### config.mk
export PLATFORM = asap7
export DESIGN_NAME = melay_sequence_gen_flat
export DESIGN_NICKNAME = d
export VERILOG_FILES = /design/src/rtl/melay_sequence_gen_if.sv /design/src/rtl/melay_sequence_gen.sv /design/src/flat_wrapper.sv
export SDC_FILE = /design/constraint.sdc
export NUM_CORES = 1
export LEC_CHECK = 0
export BUFFER_PORTS_ARGS = -buffer_cell BUFx2_ASAP7_75t_R
export CORE_UTILIZATION = 31
export CORNER = TC
export CTS_CLUSTER_DIAMETER = 40
export DETAILED_ROUTE_END_ITERATION = 8
export PLACE_DENSITY = 0.46
export SLEW_MARGIN = 25
export SYNTH_ARGS = -nofsm -noshare
export SYNTH_HDL_FRONTEND = slang
export SYNTH_SLANG_ARGS = --single-unit
### constraint.sdc
# times in ps, capacitances in fF
create_clock -name clk -period 570 [get_ports clk]
set_input_delay 114 -clock clk [delete_from_list [all_inputs] [get_ports clk]]
set_output_delay 114 -clock clk [all_outputs]
set_load 5 [all_outputs]
### src/rtl/melay_sequence_gen_if.sv
// Handshake/bus bundle for the serial pattern transmitter.
//   master : drives start/pattern/reps/gap, observes q/q_valid/busy/done
//   slave  : the transmitter itself
interface melay_sequence_gen_if #(
    parameter int PAT_W = 3,
    parameter int CNT_W = 8,
    parameter int GAP_W = 4
) ();
    logic             start;
    logic [PAT_W-1:0] pattern;
    logic [CNT_W-1:0] reps;
    logic [GAP_W-1:0] gap;
    logic             q;
    logic             q_valid;
    logic             busy;
    logic             done;

    modport master (
        output start, pattern, reps, gap,
        input  q, q_valid, busy, done
    );

    modport slave (
        input  start, pattern, reps, gap,
        output q, q_valid, busy, done
    );
endinterface

### src/rtl/melay_sequence_gen.sv
// Serial pattern transmitter. On an accepted start it shifts a PAT_W-bit
// pattern out MSB-first, reps times, with gap zero bits between copies.
// Ports:
//   clk        single clock, posedge
//   rst        synchronous, active-high reset
//   bus.start  request, accepted only when busy=0
//   bus.pattern/reps/gap  transfer parameters, sampled at accepted start
//   bus.q      serial data bit (registered)
//   bus.q_valid q carries a pattern or gap bit
//   bus.busy   transfer in progress
//   bus.done   one-cycle pulse after the final bit (or after a reps=0 start)
//
// state | meaning
// IDLE  | no transfer; q=0, q_valid=0
// SEND  | q shows a pattern bit
// GAP   | q shows an inter-copy zero bit
module melay_sequence_gen #(
    parameter int PAT_W = 3,
    parameter int CNT_W = 8,
    parameter int GAP_W = 4
) (
    input  logic                clk,
    input  logic                rst,
    melay_sequence_gen_if.slave bus
);
    localparam int BIT_W = (PAT_W > 2) ? $clog2(PAT_W) : 1;
    localparam logic [BIT_W-1:0] BIT_LAST = BIT_W'(PAT_W - 1);

    typedef enum logic [1:0] {
        IDLE = 2'd0,
        SEND = 2'd1,
        GAP  = 2'd2
    } state_t;

    state_t           state;
    logic [PAT_W-1:0] shreg;     // bits still to be sent, left-aligned
    logic [PAT_W-1:0] pat_l;
    logic [CNT_W-1:0] reps_rem;  // copies remaining, including the one in flight
    logic [GAP_W-1:0] gap_l;
    logic [BIT_W-1:0] bit_cnt;   // bits of the current copy still to emit after q
    logic [GAP_W-1:0] gap_cnt;   // gap bits still to emit after q
    logic             q_r;
    logic             q_valid_r;
    logic             busy_r;
    logic             done_r;

    assign bus.q       = q_r;
    assign bus.q_valid = q_valid_r;
    assign bus.busy    = busy_r;
    assign bus.done    = done_r;

    // Outputs are computed one edge ahead, so each branch loads the values
    // that q/q_valid/busy/done must show in the following cycle.
    always_ff @(posedge clk) begin
        if (rst) begin
            state     <= IDLE;
            shreg     <= '0;
            pat_l     <= '0;
            reps_rem  <= '0;
            gap_l     <= '0;
            bit_cnt   <= '0;
            gap_cnt   <= '0;
            q_r       <= 1'b0;
            q_valid_r <= 1'b0;
            busy_r    <= 1'b0;
            done_r    <= 1'b0;
        end else begin
            done_r <= 1'b0;
            case (state)
                IDLE: begin
                    q_r       <= 1'b0;
                    q_valid_r <= 1'b0;
                    busy_r    <= 1'b0;
                    if (bus.start) begin
                        if (bus.reps != '0) begin
                            state     <= SEND;
                            pat_l     <= bus.pattern;
                            reps_rem  <= bus.reps;
                            gap_l     <= bus.gap;
                            q_r       <= bus.pattern[PAT_W-1];
                            shreg     <= {bus.pattern[PAT_W-2:0], 1'b0};
                            bit_cnt   <= BIT_LAST;
                            q_valid_r <= 1'b1;
                            busy_r    <= 1'b1;
                        end else begin
                            done_r <= 1'b1;
                        end
                    end
                end

                SEND: begin
                    if (bit_cnt != '0) begin
                        q_r     <= shreg[PAT_W-1];
                        shreg   <= {shreg[PAT_W-2:0], 1'b0};
                        bit_cnt <= bit_cnt - 1'b1;
                    end else if (reps_rem > CNT_W'(1)) begin
                        reps_rem <= reps_rem - 1'b1;
                        if (gap_l != '0) begin
                            state   <= GAP;
                            q_r     <= 1'b0;
                            gap_cnt <= gap_l - 1'b1;
                        end else begin
                            // back-to-back copy: no idle bit between copies
                            q_r     <= pat_l[PAT_W-1];
                            shreg   <= {pat_l[PAT_W-2:0], 1'b0};
                            bit_cnt <= BIT_LAST;
                        end
                    end else begin
                        state     <= IDLE;
                        reps_rem  <= '0;
                        q_r       <= 1'b0;
                        q_valid_r <= 1'b0;
                        busy_r    <= 1'b0;
                        done_r    <= 1'b1;
                    end
                end

                GAP: begin
                    if (gap_cnt != '0) begin
                        q_r     <= 1'b0;
                        gap_cnt <= gap_cnt - 1'b1;
                    end else begin
                        state   <= SEND;
                        q_r     <= pat_l[PAT_W-1];
                        shreg   <= {pat_l[PAT_W-2:0], 1'b0};
                        bit_cnt <= BIT_LAST;
                    end
                end

                default: begin
                    state     <= IDLE;
                    q_r       <= 1'b0;
                    q_valid_r <= 1'b0;
                    busy_r    <= 1'b0;
                end
            endcase
        end
    end
endmodule

### src/flat_wrapper.sv
// flat-port wrapper written by rule: the top's interface ports become plain ports
module melay_sequence_gen_flat 
#(
    parameter int PAT_W = 3,
    parameter int CNT_W = 8,
    parameter int GAP_W = 4
)
  (clk, rst, bus_start, bus_pattern, bus_reps, bus_gap, bus_q, bus_q_valid, bus_busy, bus_done);
  melay_sequence_gen_if #(.PAT_W(PAT_W), .CNT_W(CNT_W), .GAP_W(GAP_W)) bus_i ();
  input  logic clk;
  input  logic rst;
  input wire logic [$bits(bus_i.start)-1:0] bus_start;
  input wire logic [$bits(bus_i.pattern)-1:0] bus_pattern;
  input wire logic [$bits(bus_i.reps)-1:0] bus_reps;
  input wire logic [$bits(bus_i.gap)-1:0] bus_gap;
  output wire logic [$bits(bus_i.q)-1:0] bus_q;
  output wire logic [$bits(bus_i.q_valid)-1:0] bus_q_valid;
  output wire logic [$bits(bus_i.busy)-1:0] bus_busy;
  output wire logic [$bits(bus_i.done)-1:0] bus_done;
  assign bus_i.start = bus_start;
  assign bus_i.pattern = bus_pattern;
  assign bus_i.reps = bus_reps;
  assign bus_i.gap = bus_gap;
  assign bus_q = bus_i.q;
  assign bus_q_valid = bus_i.q_valid;
  assign bus_busy = bus_i.busy;
  assign bus_done = bus_i.done;
  melay_sequence_gen #(.PAT_W(PAT_W), .CNT_W(CNT_W), .GAP_W(GAP_W)) u_core (.clk(clk), .rst(rst), .bus(bus_i));
endmodule
After elaboration in Yosys (flattened, before gate mapping)
Index checks and enable logic that the tools add are counted.
{ "classes": {"reduce_logical": 14, "magnitude_cmp": 1, "addsub": 4, "bitwise": 1, "eq_ne": 13, "n_mux": 48} }
{ "ops": {"columns": ["cell", "count"], "rows": [
  ["2-to-1 mux 8 bit", 4],
  ["2-to-1 mux 2 bit", 12],
  ["2-to-1 mux 3 bit", 6],
  ["2-to-1 mux 4 bit", 4],
  ["case mux 8 bit (2 select lines)", 1],
  ["2-to-1 mux 1 bit", 14],
  ["case mux 2 bit (3 select lines)", 2],
  ["AND reduction 5 bit", 2],
  ["case mux 3 bit (3 select lines)", 1],
  ["greater-than comparator 8 x 1 -> 1 bit, second input constant", 1],
  ["!= test 2 x 1 -> 1 bit, second input constant", 4],
  ["!= test 2 bit, second input constant", 4],
  ["case mux 4 bit (2 select lines)", 1],
  ["nonzero test 4 bit", 2],
  ["nonzero test 8 bit", 1],
  ["subtractor 4 x 1 -> 4 bit, second input constant", 2],
  ["subtractor 8 x 1 -> 8 bit, second input constant", 1],
  ["case mux 1 bit (3 select lines)", 2],
  ["AND reduction 3 bit", 2],
  ["AND reduction 6 bit", 1],
  ["nonzero test 2 bit", 3],
  ["AND reduction 4 bit", 1],
  ["!= test 3 x 1 -> 1 bit, second input constant", 1],
  ["!= test 3 x 2 -> 1 bit, second input constant", 1],
  ["8 further kinds", 8]
]} }
{ "totals": {"elab_cells": 91, "register_bits": 29, "out_inout_bits": 4} }

Longest topological paths before layout
{ "depth": {"ltp_word": 5, "mapped_depth": 7} }

Least setup slack after synthesis
OpenSTA, ideal clock, no wires.
{ "synth_timing": {"kind": "input-to-reg", "startpoint": "input port bus_reps[1]", "endpoint": "register u_core.reps_rem[0]", "path_stages": 6, "required_ps": 549.6, "arrival_time_ps": 300.6, "n_path_buf": 1, "setup_time_ps": 20.4, "path_slack_ps": 249.0, "cell_sequence": "OR4x1 OR3x1 OA21x2 BUFx2 OA211x2 NOR2x1"} }
{ "synth_between": {"elab_chain_cells": 3} }
{ "synth_rtl": {"columns": ["element", "line_no", "text"], "rows": [
  ["start, declared", "flat_wrapper.sv:14", "input wire logic [$bits(bus_i.reps)-1:0] bus_reps;"],
  ["nonzero test 8 bit", "melay_sequence_gen.sv:75", "if (bus.reps != '0) begin"],
  ["!= test 2 x 1 -> 1 bit (no source line)", null, null],
  ["AND reduction 4 bit (no source line)", null, null],
  ["end signal, assigned", "melay_sequence_gen.sv:78", "reps_rem <= bus.reps;"],
  ["end signal, assigned", "melay_sequence_gen.sv:97", "reps_rem <= reps_rem - 1'b1;"],
  ["end, declared", "melay_sequence_gen.sv:38", "logic [CNT_W-1:0] reps_rem;"]
]} }
No other way between the ends.
A chain may end at the register's enable or synchronous reset.

Worst setup path after layout
{ "layout_timing": {"startpoint": "register u_core.state[1]", "endpoint": "register u_core.bit_cnt[1]"} }
{ "layout_between": {"elab_chain_cells": 3} }
{ "layout_rtl": {"columns": ["element", "line_no", "text"], "rows": [
  ["start, declared", "melay_sequence_gen.sv:35", "state_t state;"],
  ["start signal, assigned", "melay_sequence_gen.sv:56", "state <= IDLE;"],
  ["start signal, assigned", "melay_sequence_gen.sv:76", "state <= SEND;"],
  ["start signal, assigned", "melay_sequence_gen.sv:99", "state <= GAP;"],
  ["== test 2 x 1 -> 1 bit (tied with other cells)", "melay_sequence_gen.sv:69", "case (state)"],
  ["!= test 3 x 1 -> 1 bit (no source line) (tied with other cells)", null, null],
  ["AND reduction 6 bit (no source line)", null, null],
  ["end signal, assigned", "melay_sequence_gen.sv:95", "bit_cnt <= bit_cnt - 1'b1;"],
  ["end, declared", "melay_sequence_gen.sv:40", "logic [BIT_W-1:0] bit_cnt;"]
]} }
Parallel ways exist; a longest one is shown, timed or not.

==> metrics.json <==
{
  "dr_vias_cell": {"value": 6.892},
  "tritoncts.num_buffers": {"value": 3},
  "routedWlPerCell": {"value": 1.892, "unit": "µm"},
  "worst_pin_slew": {"value": 162.5, "unit": "ps"},
  "chipHeight": {"value": 10.79, "unit": "µm"},
  "drt_iter0_markers": {"value": 44},
  "finalClockSkew": {"value": 6.369, "unit": "ps"},
  "final_worst_setup_slack": {"value": 218.6, "unit": "ps"},
  "sequential_cell_area": {"value": 8.165, "unit": "µm²"},
  "setup.worst_path.start_class": {"value": "register"},
  "critPathArrivalTime": {"value": 395, "unit": "ps"},
  "layout_cell_share_with_drive_strength_beyond_1": {"value": 38.54, "unit": "%"},
  "crit_fanout": {"value": 11},
  "timing.hold.ws": {"value": 66.13, "unit": "ps"},
  "first_global_vias": {"value": 1723},
  "setup_total_negative_slack": {"value": 0, "unit": "ps"},
  "grtUsageTotal": {"value": 5.429, "unit": "%"},
  "critPathRequiredTime": {"value": 613, "unit": "ps"},
  "antenna_violating_nets_post_route": {"value": 0},
  "tritoncts": {"value": "done"},
  "die-area": {"value": 116.3, "unit": "µm²"},
  "cp_slowest_cell": {"value": "DFFHQNx1"},
  "clock_tree.htree_level_count": {"value": 1},
  "share_of_the_yosys_chip_area_belonging_to_registers": {"value": 34.13, "unit": "%"},
  "design.portCount": {"value": 22},
  "vias": {"value": 1854},
  "cts-root-buf": {"value": "BUFx2"},
  "post-route-util": {"value": 35.57, "unit": "%"},
  "grt_max_degree": {"value": 26},
  "finalWorstPathRequiredPeriod": {"value": 351.4, "unit": "ps"},
  "postCtsSetupRepairBufs": {"value": 0},
  "worst_hold_path_type": {"value": "reg2reg"},
  "floorplan.rows": {"value": 32},
  "run_status": {"value": "completed"},
  "post_synth_instance_area": {"value": 23.93, "unit": "µm²"},
  "endpoint_kind": {"value": "register"},
  "critical_path_class": {"value": "reg2reg"},
  "multi_input_area": {"value": 14.20, "unit": "µm²"},
  "drv.max_cap_violation_count": {"value": 0},
  "fillerInstances": {"value": 414},
  "slew_viol_final": {"value": 0},
  "place_congestion": {"value": 0.5569},
  "finalNetCount": {"value": 224},
  "cts.path.max_buffers": {"value": 2},
  "hold_viol": {"value": 0},
  "largest_delay_share_family_worst_path": {"value": "compound AO/OA/AOI/OAI gates"},
  "crit_buf_inv": {"value": 1},
  "global_route_wire_length_before_repair": {"value": 798, "unit": "µm"},
  "pre_cts_ws": {"value": 230.8, "unit": "ps"},
  "fmax": {"value": 2.846, "unit": "GHz"},
  "final.period_utilization": {"value": 61.65, "unit": "%"},
  "core": {"value": 75.58, "unit": "µm²"},
  "synth.ff_latch_count": {"value": 28},
  "count_of_different_cell_masters_after_synthesis": {"value": 30},
  "yosysWarnings": {"value": 1},
  "postSynthNetCount": {"value": 208},
  "area_delta_synth_final": {"value": 12.37, "unit": "%"},
  "drt_pass1_iterations": {"value": 3},
  "path_clk_slew": {"value": 52, "unit": "ps"},
  "detailed_placer_s_ending_hpwl": {"value": 380.3, "unit": "µm"},
  "cts_hold_buffers": {"value": 0},
  "clk-insertion-delay-late": {"value": 55, "unit": "ps"},
  "power.density": {"value": 10790, "unit": "mW/mm²"},
  "critPathMaxStageDelay": {"value": 97, "unit": "ps"},
  "total_leakage_power": {"value": 21.20, "unit": "nW"},
  "clock_sink_count": {"value": 28},
  "place.port_buffers": {"value": 21},
  "rsz_0062_raised_after_global_routing": {"value": "false"},
  "drc": {"value": 0},
  "routed_wl": {"value": 509, "unit": "µm"},
  "synthesized_instance_count": {"value": 190},
  "critical_path_cell_list": {"value": "INVx1 > AOI211x1 > AO221x2 > AND4x1 > OR2x2"},
  "slew_headroom": {"value": 49.22, "unit": "%"},
  "initial_core_util": {"value": 31.66, "unit": "%"},
  "cts-resized-gates": {"value": 0},
  "vdd_drop_max": {"value": 1.908, "unit": "mV"},
  "number_of_inserted_diodes": {"value": 0},
  "remaining_global_route_overflow": {"value": 0},
  "synth.avg_cell_area": {"value": 0.1259, "unit": "µm²"},
  "fp.dieW": {"value": 10.79, "unit": "µm"},
  "report.power.total": {"value": 0.0002901, "unit": "W"},
  "report.final.setup_viol": {"value": 0}
}
## registers in the layout (all words and copies together), names as in the netlist
register            count
u_core.gap_l            4
u_core.bus.q            1
u_core.reps_rem         8
u_core.bit_cnt          2
u_core.shreg            2
u_core.state            2
u_core.pat_l            3
u_core.bus.q_valid      1
u_core.bus.done         1
u_core.gap_cnt          4
## through the flow
step | cells | instance area [µm²]
finish | 269 | 26.89
floorplan | 190 | 23.93
global route | 269 | 26.89
detailed placement | 265 | 26.59
CTS | 269 | 26.89
global placement | 265 | 26.59
## cell families (layout without fill, tap and decap cells)
family	after synthesis	in the layout	share of synthesized area, %
compound gates	66	66	33.09
xor+xnor	3	3	2.011
buf+inv	29	44	6.520
flops	28	28	34.13
simple gates	64	64	24.25
## cell type report
class                           count  share of cell area [%]
Clock buffer                        3                  0.8134
Tap cell                           64                   6.941
Clock inverter                      1                  0.2711
Multi-Input combinational cell    133                   52.82
Inverter                           19                   3.091
Sequential cell                    28                   30.37
Timing Repair Buffer               21                   5.694
## placed cells by master, fill, tap and decap left out, drive strengths merged, types with 4 or more instances in the layout
| master | count |
|---|---|
| DFFHQN | 28 |
| BUF | 24 |
| INV | 20 |
| NAND2 | 16 |
| OA211 | 14 |
| OA21 | 12 |
| AND3 | 12 |
| AO32 | 10 |
| AOI21 | 10 |
| AND2 | 9 |
| OR2 | 8 |
| AND4 | 7 |
| AO21 | 6 |
| NOR2 | 4 |
| OR3 | 4 |
## final timing paths
| kind | from | endpoint | slack [ps] | cells after the start |
|---|---|---|---|---|
| setup / recovery | u_core.state[1] | u_core.bit_cnt[1] | 219 | 5 |
| hold / removal | u_core.bus.q_valid | u_core.bus.q_valid | 66 | 2 |
| setup reg to reg | u_core.state[1] | u_core.bit_cnt[1] | 219 | 5 |
| hold reg to reg | u_core.bus.q_valid | u_core.bus.q_valid | 66 | 2 |
## power breakdown
group,switching [W],leakage [nW],internal [W]
Combinational,0.0000792,14.6,0.0000755
Clock,0.0000187,0.281,0.00000628
Sequential,0.0000224,6.28,0.0000880
Total,0.000120,21.2,0.000170
## worst register-to-register path, delay by kind of cell (launching register included)
kind,cells,stage delay (ps)
AOI/OAI and AO/OA,2,130
buffers and inverters,1,59
DFF,1,97
and+or+nand+nor,2,55
## synthesized netlist by cell type (all sizes together)
| master | count | area, µm² |
|---|---|---|
| AND2 | 9 | 0.7873 |
| AND3 | 12 | 1.064 |
| AND4 | 7 | 0.7290 |
| AO21 | 6 | 0.5249 |
| AO211 | 1 | 0.2333 |
| AO221 | 2 | 0.3062 |
| AO222 | 1 | 0.1750 |
| AO32 | 10 | 1.166 |
| AOI21 | 10 | 1.166 |
| AOI211 | 3 | 0.5249 |
| BUF | 10 | 0.7290 |
| DFFHQN | 28 | 8.165 |
| INV | 19 | 0.8311 |
| NAND2 | 16 | 1.400 |
| NOR2 | 4 | 0.3499 |
| OA21 | 12 | 1.225 |
| OA211 | 14 | 1.633 |
| OA22 | 2 | 0.2916 |
| OA222 | 1 | 0.1750 |
| OAI21 | 3 | 0.3499 |
| OAI22 | 1 | 0.1458 |
| OR2 | 8 | 0.6998 |
| OR3 | 4 | 0.3499 |
| OR4 | 3 | 0.3062 |
| OR5 | 1 | 0.1166 |
| XNOR2 | 1 | 0.1604 |
| XOR2 | 2 | 0.3208 |
## metal layers
layer | vias up | global-route usage, % | wire, µm
M7 | - | 0 | 0
M5 | 0 | 1.296 | 14
M4 | 15 | 1.747 | 34
M6 | 0 | 0 | 0
M2 | 1028 | 12.74 | 219
M3 | 85 | 10.60 | 240
M1 | 726 | - | -
Power figures use the tool's default switching activity.
